--- src/rtl/spi_msg_arbiter.sv ---
// Round-robin arbiter sharing one downstream consumer between N_CH SPI
// input channels. A granted channel is drained for exactly its message
// length, words are tagged with SOP/EOP/channel, and a fixed gap follows
// each message so the source can drop GOT_FULL_MSG before re-arbitration.
module spi_msg_arbiter #(
  parameter int N_CH       = 4,
  parameter int CH_W       = 2,
  parameter int GAP_CYCLES = 3
) (
  input  logic                 SYS_CLK,
  input  logic                 RST,
  input  logic [N_CH-1:0]      CH_FULL_MSG,
  input  logic [8*N_CH-1:0]    CH_LEN,
  input  logic [16*N_CH-1:0]   CH_Q,
  output logic [N_CH-1:0]      CH_RD_REQ,
  input  logic                 OUT_READY,
  output logic [15:0]          OUT_DATA,
  output logic                 OUT_VALID,
  output logic                 OUT_SOP,
  output logic                 OUT_EOP,
  output logic [CH_W-1:0]      OUT_CH,
  output logic                 BUSY,
  output logic                 LEN_ERR
);

  localparam int unsigned N_U   = N_CH;
  localparam int          GAP_W = $clog2(GAP_CYCLES + 1);

  typedef enum logic [1:0] {IDLE, READ, GAP} state_t;

  state_t            state;
  logic [CH_W-1:0]   grant;
  logic [CH_W-1:0]   last;
  logic [7:0]        remaining;
  logic              first;
  logic [GAP_W-1:0]  counter;

  logic              found;
  logic [CH_W-1:0]   pick;
  logic [CH_W-1:0]   idx;
  logic [7:0]        sel_len;
  logic              rd_issue;

  // Round-robin search starting just after the last granted channel.
  always_comb begin
    found = 1'b0;
    pick  = '0;
    idx   = '0;
    for (int unsigned k = 1; k <= N_U; k++) begin
      idx = CH_W'((32'(last) + k) % N_U);
      if (!found && CH_FULL_MSG[idx]) begin
        found = 1'b1;
        pick  = idx;
      end
    end
  end

  assign sel_len  = CH_LEN[{pick, 3'b000} +: 8];
  assign rd_issue = (state == READ) && OUT_READY && (remaining != '0);

  // Read strobe steered to the granted channel only.
  always_comb begin
    CH_RD_REQ = '0;
    for (int unsigned i = 0; i < N_U; i++) begin
      CH_RD_REQ[i] = rd_issue && (grant == CH_W'(i));
    end
  end

  // Data is muxed live from the granted FIFO; gating with OUT_VALID keeps
  // the bus at zero outside valid words, including straight after reset.
  assign OUT_DATA = OUT_VALID ? CH_Q[{grant, 4'b0000} +: 16] : '0;
  assign OUT_CH   = grant;

  // Arbitration FSM with registered output pipeline.
  always_ff @(posedge SYS_CLK or posedge RST) begin
    if (RST) begin
      state     <= IDLE;
      grant     <= '0;
      last      <= CH_W'(N_CH - 1);
      remaining <= '0;
      first     <= 1'b0;
      counter   <= '0;
      OUT_VALID <= 1'b0;
      OUT_SOP   <= 1'b0;
      OUT_EOP   <= 1'b0;
      BUSY      <= 1'b0;
      LEN_ERR   <= 1'b0;
    end else begin
      OUT_VALID <= rd_issue;
      OUT_SOP   <= rd_issue && first;
      OUT_EOP   <= rd_issue && (remaining == 8'd1);
      LEN_ERR   <= 1'b0;
      case (state)
        IDLE: begin
          if (found) begin
            grant     <= pick;
            last      <= pick;
            remaining <= sel_len;
            first     <= 1'b1;
            BUSY      <= 1'b1;
            if (sel_len == '0) begin
              LEN_ERR <= 1'b1;
              counter <= '0;
              state   <= GAP;
            end else begin
              state   <= READ;
            end
          end
        end
        READ: begin
          if (rd_issue) begin
            remaining <= remaining - 8'd1;
            first     <= 1'b0;
            if (remaining == 8'd1) begin
              counter <= '0;
              state   <= GAP;
            end
          end
        end
        GAP: begin
          if (counter == GAP_W'(GAP_CYCLES - 1)) begin
            BUSY  <= 1'b0;
            state <= IDLE;
          end else begin
            counter <= counter + GAP_W'(1);
          end
        end
        default: begin
          BUSY  <= 1'b0;
          state <= IDLE;
        end
      endcase
    end
  end

endmodule

--- config.mk ---
export PLATFORM = asap7
export DESIGN_NAME = spi_msg_arbiter
export DESIGN_NICKNAME = d
export VERILOG_FILES = /design/src/rtl/spi_msg_arbiter.sv
export SDC_FILE = /design/constraint.sdc
export NUM_CORES = 1
export LEC_CHECK = 0
export ABC_AREA = 1
export BUFFER_PORTS_ARGS = -buffer_cell BUFx2_ASAP7_75t_R
export CAP_MARGIN = 20
export CORE_ASPECT_RATIO = 2
export CORE_UTILIZATION = 50
export CORNER = BC
export DETAILED_ROUTE_END_ITERATION = 10
export HOLD_SLACK_MARGIN = 8.0
export PLACE_DENSITY_LB_ADDON = 0.08
export SETUP_SLACK_MARGIN = 20.0
export SLEW_MARGIN = 20
export SYNTH_ARGS = -nofsm -noshare
export SYNTH_HDL_FRONTEND = slang
export SYNTH_SLANG_ARGS = --single-unit
--- constraint.sdc ---
# times in ps, capacitances in fF
create_clock -name SYS_CLK -period 370 [get_ports SYS_CLK]
set_input_delay 37 -clock SYS_CLK [delete_from_list [all_inputs] [get_ports SYS_CLK]]
set_output_delay 37 -clock SYS_CLK [all_outputs]
set_load 10 [all_outputs]
==> load_flow_metrics.sql, run 1 <==
INSERT INTO impl_metrics (metric_group, metric, value, unit) VALUES
('timing', 'timing.final.crit_period', '331.1', 'ps'),
('worst_setup_path', 'crit_arrival', '360', 'ps'),
('power_and_ir_drop', 'swShare', '0.5952', ''),
('worst_setup_path', 'timing.critical_path.required', '399', 'ps'),
('power_and_ir_drop', 'power_per_cell_area', '29520', 'mW/mm^2'),
('synth', 'synth-warning-count', '1', ''),
('place', 'gp_congestion', '0.5358', ''),
('clock_network', 'clk_pin_slew_worst_paths', '19', 'ps'),
('cells_and_area', 'finalInstanceArea', '57.82', 'um^2'),
('worst_setup_path', 'critPathMostFrequentCell', 'NOR2x1', ''),
('synth', 'ys_top_cells_by_area', 'DFFASRHQNx1 (18%), NOR2x1 (14%), NAND2x1 (12%), AO22x1 (9.2%), OAI21x1 (8.2%)', ''),
('clock_network', 'cts-root-to-sink-buffers', '2', ''),
('global_routing', 'grt_max_degree', '37', ''),
('timing', 'fin_tns_setup', '0', 'ps'),
('synth', 'synth_unique_cells', '30', ''),
('detailed_routing', 'totalWireLength', '1060', 'um'),
('global_routing', 'via_count_of_the_first_global_routing_pass', '3895', ''),
('power_and_ir_drop', 'share_seq_of_total_power', '0.112', ''),
('power_and_ir_drop', 'cellInternalPower', '691.0', 'uW'),
('hold_path', 'min-delay-path-class', 'in -> async', ''),
('clock_network', 'cts-buffers-inserted', '3', ''),
('place', 'post-place-cells', '654', ''),
('timing', 'hold_violations', '0', ''),
('synth', 'synth-async-reset-ratio', '1.000', ''),
('synth', 'synthesis.area', '45.52', 'um^2'),
('worst_setup_path', 'path_class', 'reg -> reg', ''),
('place', 'io_buffers', '129', ''),
('synth', 'netlist_instances', '418', ''),
('outcome', 'run_status', 'complete, no violations', ''),
('synth', 'seq_area_frac_synth', '0.1832', ''),
('floorplan', 'start_util', '0.5138', ''),
('clock_network', 'cts_setup_buffers', '0', ''),
('clock_network', 'insertion_delay', '41', 'ps'),
('cells_and_area', 'area_delta_synth_final', '27.03', '%'),
('worst_setup_path', 'cpMaxStageDelayCell', 'DFFASRHQNx1', ''),
('clock_network', 'post_cts.resized_instances', '0', ''),
('timing', 'slew_violations', '0', ''),
('cells_and_area', 'final_layout_size_suffix_gt1_frac', '0.3375', ''),
('worst_setup_path', 'critPathLaunchType', 'flop', ''),
('worst_setup_path', 'crit_path_cell_trace', 'BUFx6f > XOR2x2 > INVx1 > NAND2x1 > NAND2x1 > NOR2x1 > NAND2x1 > AOI21x1 > BUFx6f > NOR2x1 > NOR2x1 > NOR2x1 > NAND2x1 > NOR2x1 > AOI21x1 > OAI21x1 > NAND2x2', ''),
('cells_and_area', 'fin_cells', '658', ''),
('synth', 'synth_area_per_cell', '0.1089', 'um^2'),
('cells_and_area', 'n_antenna_cell', '0', ''),
('place', 'placedInstanceArea', '57.45', 'um^2'),
('timing', 'setup_violations_final', '0', ''),
('detailed_routing', 'post-route-drc-count', '0', ''),
('synth', 'synth_commonest_cells', 'NOR2x1 (73), INVx1 (64), NAND2x1 (60), AO22x1 (32), OAI21x1 (32)', ''),
('clock_network', 'clockRootBuffer', 'BUFx4', ''),
('power_and_ir_drop', 'ir_drop', '8.263', 'mV'),
('detailed_routing', 'drt-vias-per-instance', '5.903', ''),
('clock_network', 'cts_hold_buffers', '0', ''),
('floorplan', 'core.rowCount', '49', ''),
('synth', 'synth_top_area_share', '0.1832', ''),
('cells_and_area', 'fillCellCount', '570', ''),
('clock_network', 'numClockSinks', '22', ''),
('power_and_ir_drop', 'switchingPower', '1016', 'uW'),
('place', 'hpwlAfterDp', '932', 'um'),
('power_and_ir_drop', 'static-leakage-power', '0.03049', 'uW'),
('timing', 'max_clock_freq', '3020', 'MHz'),
('worst_setup_path', 'worst_setup_path_end_kind', 'flop', ''),
('synth', 'synth_area_leader_cell', 'DFFASRHQNx1', ''),
('synth', 'synth.most_common_cell', 'NOR2x1', ''),
('clock_network', 'h-tree-depth', '1', ''),
('cells_and_area', 'design.final.nets', '664', ''),
('worst_setup_path', 'critical_path_peak_fanout', '23', ''),
('floorplan', 'die_width', '8.746', 'um'),
('floorplan', 'boundaryPins', '130', ''),
('global_routing', 'grt_pass1_wl', '1751', 'um'),
('detailed_routing', 'route.antenna.remaining_nets', '0', ''),
('global_routing', 'global_route.usage.total', '0.09749', ''),
('timing', 'worst_slew_margin_rel', '0.5606', '');
final timing paths:
kind | cells past startpoint | to | slack [ps] | startpoint
min reg2reg | 1 | BUSY | 38 | BUSY
max | 17 | counter[1] | 39 | last[0]
min in group SYS_CLK | 4 | OUT_EOP | 28 | OUT_READY
min | 2 | BUSY | 26 | RST
max in group asynchronous | 2 | last[1] | 295 | RST
max reg2reg | 17 | counter[1] | 39 | last[0]
cell usage in the layout, fill, tap and decap left out, drive strengths merged:
master     instances
AOI21             26
OAI21             32
OA211              6
NOR3               1
AO32               1
BUF              137
AO21              16
XOR2               1
TIEHI             22
OR5                1
AO22              32
OR4                7
NOR2              76
OA21              19
AND2               8
NAND2             67
XNOR2              1
DFFASRHQN         22
OR2                4
INV               66
NAND3              4
AND3              11
critical path: cells and delay by family (launching register included):
family,cells,cell delay [ps]
flops,1,45
xor+xnor,1,35
simple gates,10,119
compound gates,3,43
buf+inv,3,56
area by class of cell:
cell class              count  area [um^2]  area share
inverters                  65        2.901     0.05018
repair buffers            134        10.07      0.1742
clock inverters             1      0.07290    0.001261
well taps                  98        2.858     0.04942
multi-input cells         313        32.31      0.5587
clock buffers               3       0.3062    0.005295
flip-flops and latches     22        8.340      0.1442
tie cells                  22       0.9623     0.01664
state kept, by name, summed over array words and instances, names as in the netlist:
| signal | cells |
|---|---|
| first | 1 |
| OUT_EOP | 1 |
| counter | 2 |
| state | 2 |
| OUT_SOP | 1 |
| OUT_VALID | 1 |
| last | 2 |
| LEN_ERR | 1 |
| remaining | 8 |
| BUSY | 1 |
| OUT_CH | 2 |
metrics by stage:
step	setup WS, ps	utilization	power (uW)	hold WS (ps)
floorplan	71.88	-	1550	37.10
global placement	47.47	0.6485	1649	38.23
detailed placement	42.22	0.6485	1664	38.44
CTS	39.67	0.6527	1713	26.79
global route	26.66	0.6527	1785	28.15
finish	38.91	0.6527	1707	26.00
kinds of logic (layout without fill, tap and decap cells):
kind of cell    Yosys count  in the layout  synth area share
simple gates            179            179            0.3706
flops                    22             22            0.1832
xor+xnor                  2              2          0.007047
compound gates          132            132            0.3322
other cells               1             22         0.0009609
buf+inv                  82            203            0.1060
power by group through the flow:
stage,Clock (uW),Sequential [uW],Combinational (uW)
floorplan,0,183,1370
global placement,0,193,1460
detailed placement,0,194,1470
CTS,50.8,192,1470
global route,54.0,195,1540
finish,50.2,192,1470
routing by layer:
| metal | GRT usage | wire length [um] | up-vias |
|---|---|---|---|
| M1 | - | - | 1636 |
| M2 | 0.1727 | 327 | 2024 |
| M3 | 0.2269 | 582 | 174 |
| M4 | 0.02335 | 85 | 50 |
| M5 | 0.04584 | 64 | 0 |
| M6 | 0 | 0 | 0 |
| M7 | 0 | 0 | - |
Power figures use the tool's default switching activity.
==> inputs of run 2 (changes only) <==
--- a/config.mk
+++ b/config.mk
@@ -6,12 +6,12 @@
 export NUM_CORES = 1
 export LEC_CHECK = 0
 export ABC_AREA = 1
-export BUFFER_PORTS_ARGS = -buffer_cell BUFx2_ASAP7_75t_R
 export CAP_MARGIN = 20
 export CORE_ASPECT_RATIO = 2
 export CORE_UTILIZATION = 50
 export CORNER = BC
 export DETAILED_ROUTE_END_ITERATION = 10
+export DONT_BUFFER_PORTS = 1
 export HOLD_SLACK_MARGIN = 8.0
 export PLACE_DENSITY_LB_ADDON = 0.08
 export SETUP_SLACK_MARGIN = 20.0
==> load_flow_metrics.sql, run 2 (synthesized netlist as in run 1, its figures left out) <==
INSERT INTO impl_metrics (metric_group, metric, value, unit) VALUES
('run', 'timing.max_cap.violations', '0', ''),
('worst_setup_path', 'crit_arrival', '360', 'ps'),
('floorplan', 'boundaryPins', '130', ''),
('worst_setup_path', 'path_class', 'reg -> reg', ''),
('timing', 'setup_violations_final', '0', ''),
('timing', 'clock_skew', '2.376', 'ps'),
('cells_and_area', 'design.final.nets', '537', ''),
('cells_and_area', 'mostFrequentLayoutCells', 'NOR2x1 (73), INVx1 (64), NAND2x1 (59)', ''),
('global_routing', 'global_route.usage.total', '0.09013', ''),
('detailed_routing', 'post-route-drc-count', '0', ''),
('clock_network', 'clockRootBuffer', 'BUFx4', ''),
('worst_setup_path', 'worst_setup_path_end_kind', 'flop', ''),
('floorplan', 'core', '88.59', 'um^2'),
('floorplan', 'start_util', '0.5138', ''),
('cells_and_area', 'number_of_flip_flops_in_the_largest_register', '8', ''),
('cells_and_area', 'layout.cells.most_common', 'NOR2x1', ''),
('global_routing', 'globalRouteOverflowTotal', '0', ''),
('floorplan', 'dieArea', '135.5', 'um^2'),
('detailed_routing', 'drt-pass1-iter-count', '2', ''),
('timing', 'worst_pin_slew', '144.7', 'ps'),
('place', 'gp_congestion', '0.5329', ''),
('timing', 'max_clock_freq', '2998', 'MHz'),
('global_routing', 'grt_max_degree', '34', ''),
('worst_setup_path', 'critical_path.n_buffers_inverters', '3', ''),
('floorplan', 'die_width', '8.746', 'um'),
('worst_setup_path', 'critPathMostFrequentCell', 'NAND2x1', ''),
('cells_and_area', 'final_layout_size_suffix_gt1_frac', '0.1455', ''),
('cells_and_area', 'largest_register', 'remaining', ''),
('clock_network', 'h-tree-depth', '1', ''),
('timing', 'fin_tns_setup', '0', 'ps'),
('clock_network', 'insertion_delay', '40', 'ps'),
('clock_network', 'cts-buffers-inserted', '3', ''),
('floorplan', 'core.rowCount', '49', ''),
('timing', 'slew_violations', '0', ''),
('clock_network', 'cts_hold_buffers', '0', ''),
('worst_setup_path', 'crit_path_cell_trace', 'BUFx6f > INVx5 > NAND2x1 > NAND2x1 > NOR2x1 > NOR2x2 > NAND3x2 > OAI21x1 > BUFx10 > OR2x2 > NAND2x1 > NAND2x1 > NOR2x1 > NAND2x1 > OAI21x1 > NAND3x1 > NAND2x2', ''),
('cells_and_area', 'n_antenna_cell', '0', ''),
('worst_setup_path', 'cpLargestDelayFamily', 'simple AND/OR/NAND/NOR gates', ''),
('timing', 'rsz_0062_raised_after_global_routing', 'no', ''),
('place', 'hpwlAfterDp', '875.1', 'um'),
('worst_setup_path', 'timing.critical_path.required', '397', 'ps'),
('detailed_routing', 'route.antenna.remaining_nets', '0', ''),
('timing', 'timing.final.crit_period', '333.5', 'ps'),
('timing', 'hold_violations', '0', ''),
('global_routing', 'via_count_of_the_first_global_routing_pass', '3339', ''),
('clock_network', 'numClockSinks', '22', ''),
('clock_network', 'tritoncts', 'built', ''),
('timing', 'period_share', '0.9014', ''),
('timing', 'worst_slew_margin_rel', '0.5477', ''),
('detailed_routing', 'drt-vias-per-instance', '6.369', ''),
('outcome', 'run_status', 'complete, no violations', ''),
('cells_and_area', 'area_delta_synth_final', '7.014', '%'),
('worst_setup_path', 'critical-path-max-stage-delay', '44', 'ps'),
('detailed_routing', 'drt-wirelength-per-cell', '1.881', 'um'),
('hold_path', 'min-delay-path-class', 'in -> async', ''),
('clock_network', 'cts-root-to-sink-buffers', '2', ''),
('place', 'io_buffers', '0', ''),
('floorplan', 'die_height', '15.49', 'um'),
('detailed_routing', 'totalWireLength', '999', 'um'),
('detailed_routing', 'violation_count_after_the_first_detailed_routing_iteration', '23', ''),
('clock_network', 'clk_pin_slew_worst_paths', '19', 'ps'),
('worst_setup_path', 'critical_path_peak_fanout', '33', ''),
('worst_setup_path', 'cpMaxStageDelayCell', 'DFFASRHQNx1', ''),
('worst_setup_path', 'critPathLaunchType', 'flop', ''),
('global_routing', 'grt_pass1_wl', '1598', 'um'),
('detailed_routing', 'vias', '3382', '');
-- run 2: layout make-up --
class                   count  area (um^2)
clock inverters             1      0.07290
multi-input cells         313        32.37
fillers                   574        39.88
repair buffers              7       0.9040
inverters                  65        2.901
tie cells                  22       0.9623
clock buffers               3       0.3062
well taps                  98        2.858
flip-flops and latches     22        8.340
-- run 2: stage by stage --
step	hold slack, ps	cells	util	instance area [um^2]	worst slack (ps)
after floorplan	37.10	439	-	46.44	71.88
after global placement	38.34	526	0.5433	48.13	42.18
after detailed placement	38.73	526	0.5433	48.13	42.26
after CTS	15.68	530	0.5476	48.51	37.66
after global routing	17.27	531	0.5499	48.71	21.84
final	14.53	531	0.5499	48.71	36.50
-- run 2: per-layer routing --
layer	wire (um)	global-route usage	part of all wire	vias to the layer above
M7	0	0	0	-
M6	0	0	0	0
M5	71	0.04281	0.071	2
M4	93	0.02487	0.093	53
M3	534	0.2088	0.53	168
M2	300	0.1575	0.30	1777
M1	-	-	-	1382
-- run 2: worst reg2reg max path, stage delays in order (launching register included) --
cell and delay (ps):
DFFASRHQNx1 44, BUFx6f 24, INVx5 19, NAND2x1 17
NAND2x1 11, NOR2x1 15, NOR2x2 13, NAND3x2 21
OAI21x1 19, BUFx10 28, OR2x2 35, NAND2x1 8
NAND2x1 9, NOR2x1 10, NAND2x1 8, OAI21x1 15
NAND3x1 13, NAND2x2 9
-- run 2: path summary, 6_finish.rpt --
path	start	to	slack (ps)	cells past startpoint
max in group asynchronous	RST	last[1]	305	1
max	last[0]	counter[0]	36	17
min	RST	BUSY	15	1
max reg2reg	last[0]	counter[0]	36	17
min reg2reg	BUSY	BUSY	39	1
min in group SYS_CLK	OUT_READY	OUT_EOP	16	3
-- run 2: repair_timing --
item	4_1_cts	5_1_grt
setup endpoints to repair	0	2
gates resized for setup	0	3
endpoints found under the hold margin	0	0
setup buffers	0	1
Power of run 2 is left out: the tool's default activity adds up to more than one toggle a clock period on the data nets, which glitch-free logic cannot reach.
==> inputs of run 3 (changes only) <==
--- a/config.mk
+++ b/config.mk
@@ -8,13 +8,13 @@
 export ABC_AREA = 1
 export CAP_MARGIN = 20
 export CORE_ASPECT_RATIO = 2
-export CORE_UTILIZATION = 50
+export CORE_UTILIZATION = 40
 export CORNER = BC
 export DETAILED_ROUTE_END_ITERATION = 10
 export DONT_BUFFER_PORTS = 1
 export HOLD_SLACK_MARGIN = 8.0
 export PLACE_DENSITY_LB_ADDON = 0.08
-export SETUP_SLACK_MARGIN = 20.0
+export SETUP_SLACK_MARGIN = 5.0
 export SLEW_MARGIN = 20
 export SYNTH_ARGS = -nofsm -noshare
 export SYNTH_HDL_FRONTEND = slang
==> load_flow_metrics.sql, run 3 (synthesized netlist as in run 1, its figures left out) <==
INSERT INTO impl_metrics (metric_group, metric, value, unit) VALUES
('cells_and_area', 'layout.cells.most_common', 'NOR2x1', ''),
('worst_setup_path', 'ff2ff_setup_slack', '24', 'ps'),
('floorplan', 'core', '111.5', 'um^2'),
('clock_network', 'insertion_delay', '40', 'ps'),
('floorplan', 'dieArea', '163.1', 'um^2'),
('global_routing', 'via_count_of_the_first_global_routing_pass', '3283', ''),
('clock_network', 'cts-root-to-sink-buffers', '2', ''),
('worst_setup_path', 'worst_setup_path_end_kind', 'flop', ''),
('timing', 'clock_skew', '2.288', 'ps'),
('clock_network', 'h-tree-depth', '1', ''),
('timing', 'hold_violations', '0', ''),
('global_routing', 'globalRouteOverflowTotal', '0', ''),
('detailed_routing', 'drt-wirelength-per-cell', '1.933', 'um'),
('detailed_routing', 'violation_count_after_the_first_detailed_routing_iteration', '51', ''),
('timing', 'period_share', '0.9351', ''),
('detailed_routing', 'totalWireLength', '1046', 'um'),
('clock_network', 'cts_setup_buffers', '0', ''),
('timing', 'slew_violations', '0', ''),
('cells_and_area', 'largest_register', 'remaining', ''),
('place', 'hpwlAfterDp', '922.5', 'um'),
('run', 'timing.max_cap.violations', '0', ''),
('timing', 'worst_slew_margin_rel', '0.5471', ''),
('cells_and_area', 'final_core_util', '0.4375', ''),
('clock_network', 'post_cts.resized_instances', '0', ''),
('floorplan', 'core.rowCount', '55', ''),
('detailed_routing', 'routed-wl-m3', '563', 'um'),
('floorplan', 'die_height', '17.09', 'um'),
('timing', 'timing.final.crit_period', '346.0', 'ps'),
('clock_network', 'numClockSinks', '22', ''),
('timing', 'setup_violations_final', '0', ''),
('timing', 'rsz_0062_raised_after_global_routing', 'no', ''),
('clock_network', 'tritoncts', 'built', ''),
('clock_network', 'clk_pin_slew_worst_paths', '19', 'ps'),
('detailed_routing', 'drt-vias-per-instance', '6.231', ''),
('global_routing', 'grt_max_degree', '34', ''),
('detailed_routing', 'length_of_routed_wiring_on_m2', '304', 'um'),
('floorplan', 'start_util', '0.4084', ''),
('cells_and_area', 'design.final.nets', '535', ''),
('timing', 'fin_tns_setup', '0', 'ps'),
('detailed_routing', 'route.antenna.remaining_nets', '0', ''),
('timing', 'worst_pin_slew', '144.9', 'ps'),
('global_routing', 'global_route.usage.total', '0.07768', ''),
('floorplan', 'die_width', '9.543', 'um'),
('cells_and_area', 'final_layout_size_suffix_gt1_frac', '0.1392', ''),
('cells_and_area', 'area_delta_synth_final', '7.142', '%'),
('cells_and_area', 'mostFrequentLayoutCells', 'NOR2x1 (73), INVx1 (64), NAND2x1 (60)', ''),
('detailed_routing', 'post-route-drc-count', '0', ''),
('clock_network', 'cts-buffers-inserted', '3', ''),
('detailed_routing', 'top_layer', 'M5', ''),
('global_routing', 'grt_pass1_wl', '1589', 'um'),
('clock_network', 'cts_hold_buffers', '0', ''),
('outcome', 'run_status', 'complete, no violations', ''),
('worst_setup_path', 'path_class', 'reg -> reg', ''),
('worst_setup_path', 'critPathLaunchType', 'flop', ''),
('cells_and_area', 'number_of_flip_flops_in_the_largest_register', '8', ''),
('worst_setup_path', 'crit_arrival', '375', 'ps'),
('clock_network', 'clockRootBuffer', 'BUFx4', ''),
('worst_setup_path', 'timing.critical_path.required', '399', 'ps'),
('timing', 'max_clock_freq', '2890', 'MHz'),
('hold_path', 'min-delay-path-class', 'in -> async', ''),
('worst_setup_path', 'critical_path_peak_fanout', '33', ''),
('cells_and_area', 'n_antenna_cell', '0', ''),
('floorplan', 'boundaryPins', '130', ''),
('place', 'gp_congestion', '0.5400', ''),
('detailed_routing', 'dr_wl_m4', '116', 'um'),
('detailed_routing', 'vias', '3371', ''),
('detailed_routing', 'drt-pass1-iter-count', '2', ''),
('place', 'io_buffers', '0', '');
## run 3: cell count changes in the layout (fill, tap and decap cells not counted), sizes merged
| cell | delta |
|---|---|
| BUF | -2 |
## run 3: final cells by class
type / instances / area [um^2]
Tie cell: 22 / 0.9623
Inverter: 65 / 2.901
Sequential cell: 22 / 8.340
Fill cell: 641 / 62.69
Multi-Input combinational cell: 313 / 32.31
Clock buffer: 3 / 0.3062
Tap cell: 110 / 3.208
Timing Repair Buffer: 5 / 0.6707
Clock inverter: 1 / 0.07290
## run 3: metrics by stage
step / worst slack (ps) / std cells / hold slack (ps) / area, um^2
floorplan: 71.88 / 439 / 37.10 / 46.44
global placement: 36.54 / 537 / 39.01 / 48.39
detailed placement: 37.25 / 537 / 39.49 / 48.39
CTS: 34.30 / 541 / 16.53 / 48.77
global route: 14.34 / 541 / 17.70 / 48.77
finish: 24.00 / 541 / 15.91 / 48.77
## run 3: path summary, 6_finish.rpt
kind | endpoint | cells after the start | startpoint
setup / recovery | counter[0] | 17 | last[0]
hold / removal | OUT_CH[1] | 1 | RST
setup reg to reg | counter[0] | 17 | last[0]
hold reg to reg | BUSY | 1 | BUSY
max in group asynchronous | last[1] | 1 | RST
min in group SYS_CLK | OUT_EOP | 3 | OUT_READY
## run 3: metal layers
| metal | vias to the layer above | global-route usage |
|---|---|---|
| M3 | 184 | 0.1864 |
| M6 | 0 | 0 |
| M2 | 1772 | 0.1322 |
| M7 | - | 0 |
| M5 | 0 | 0.03198 |
| M4 | 37 | 0.02126 |
| M1 | 1378 | - |
## run 3: worst max-delay path, cell delays in order, from the launching register on
cell and delay [ps]:
DFFASRHQNx1 44, BUFx6f 23, NAND2x1 24, INVx1 15, OAI21x1 15, NAND2x2 13
NOR2x2 13, NOR2x1 13, OAI21x1 18, BUFx6f 24, NAND2x1 16, AOI21x1 11
NOR2x1 10, NAND2x1 11, NOR2x1 12, AOI21x1 19, OAI21x1 13, NAND2x2 11
Power of run 3 is left out for the same reason.
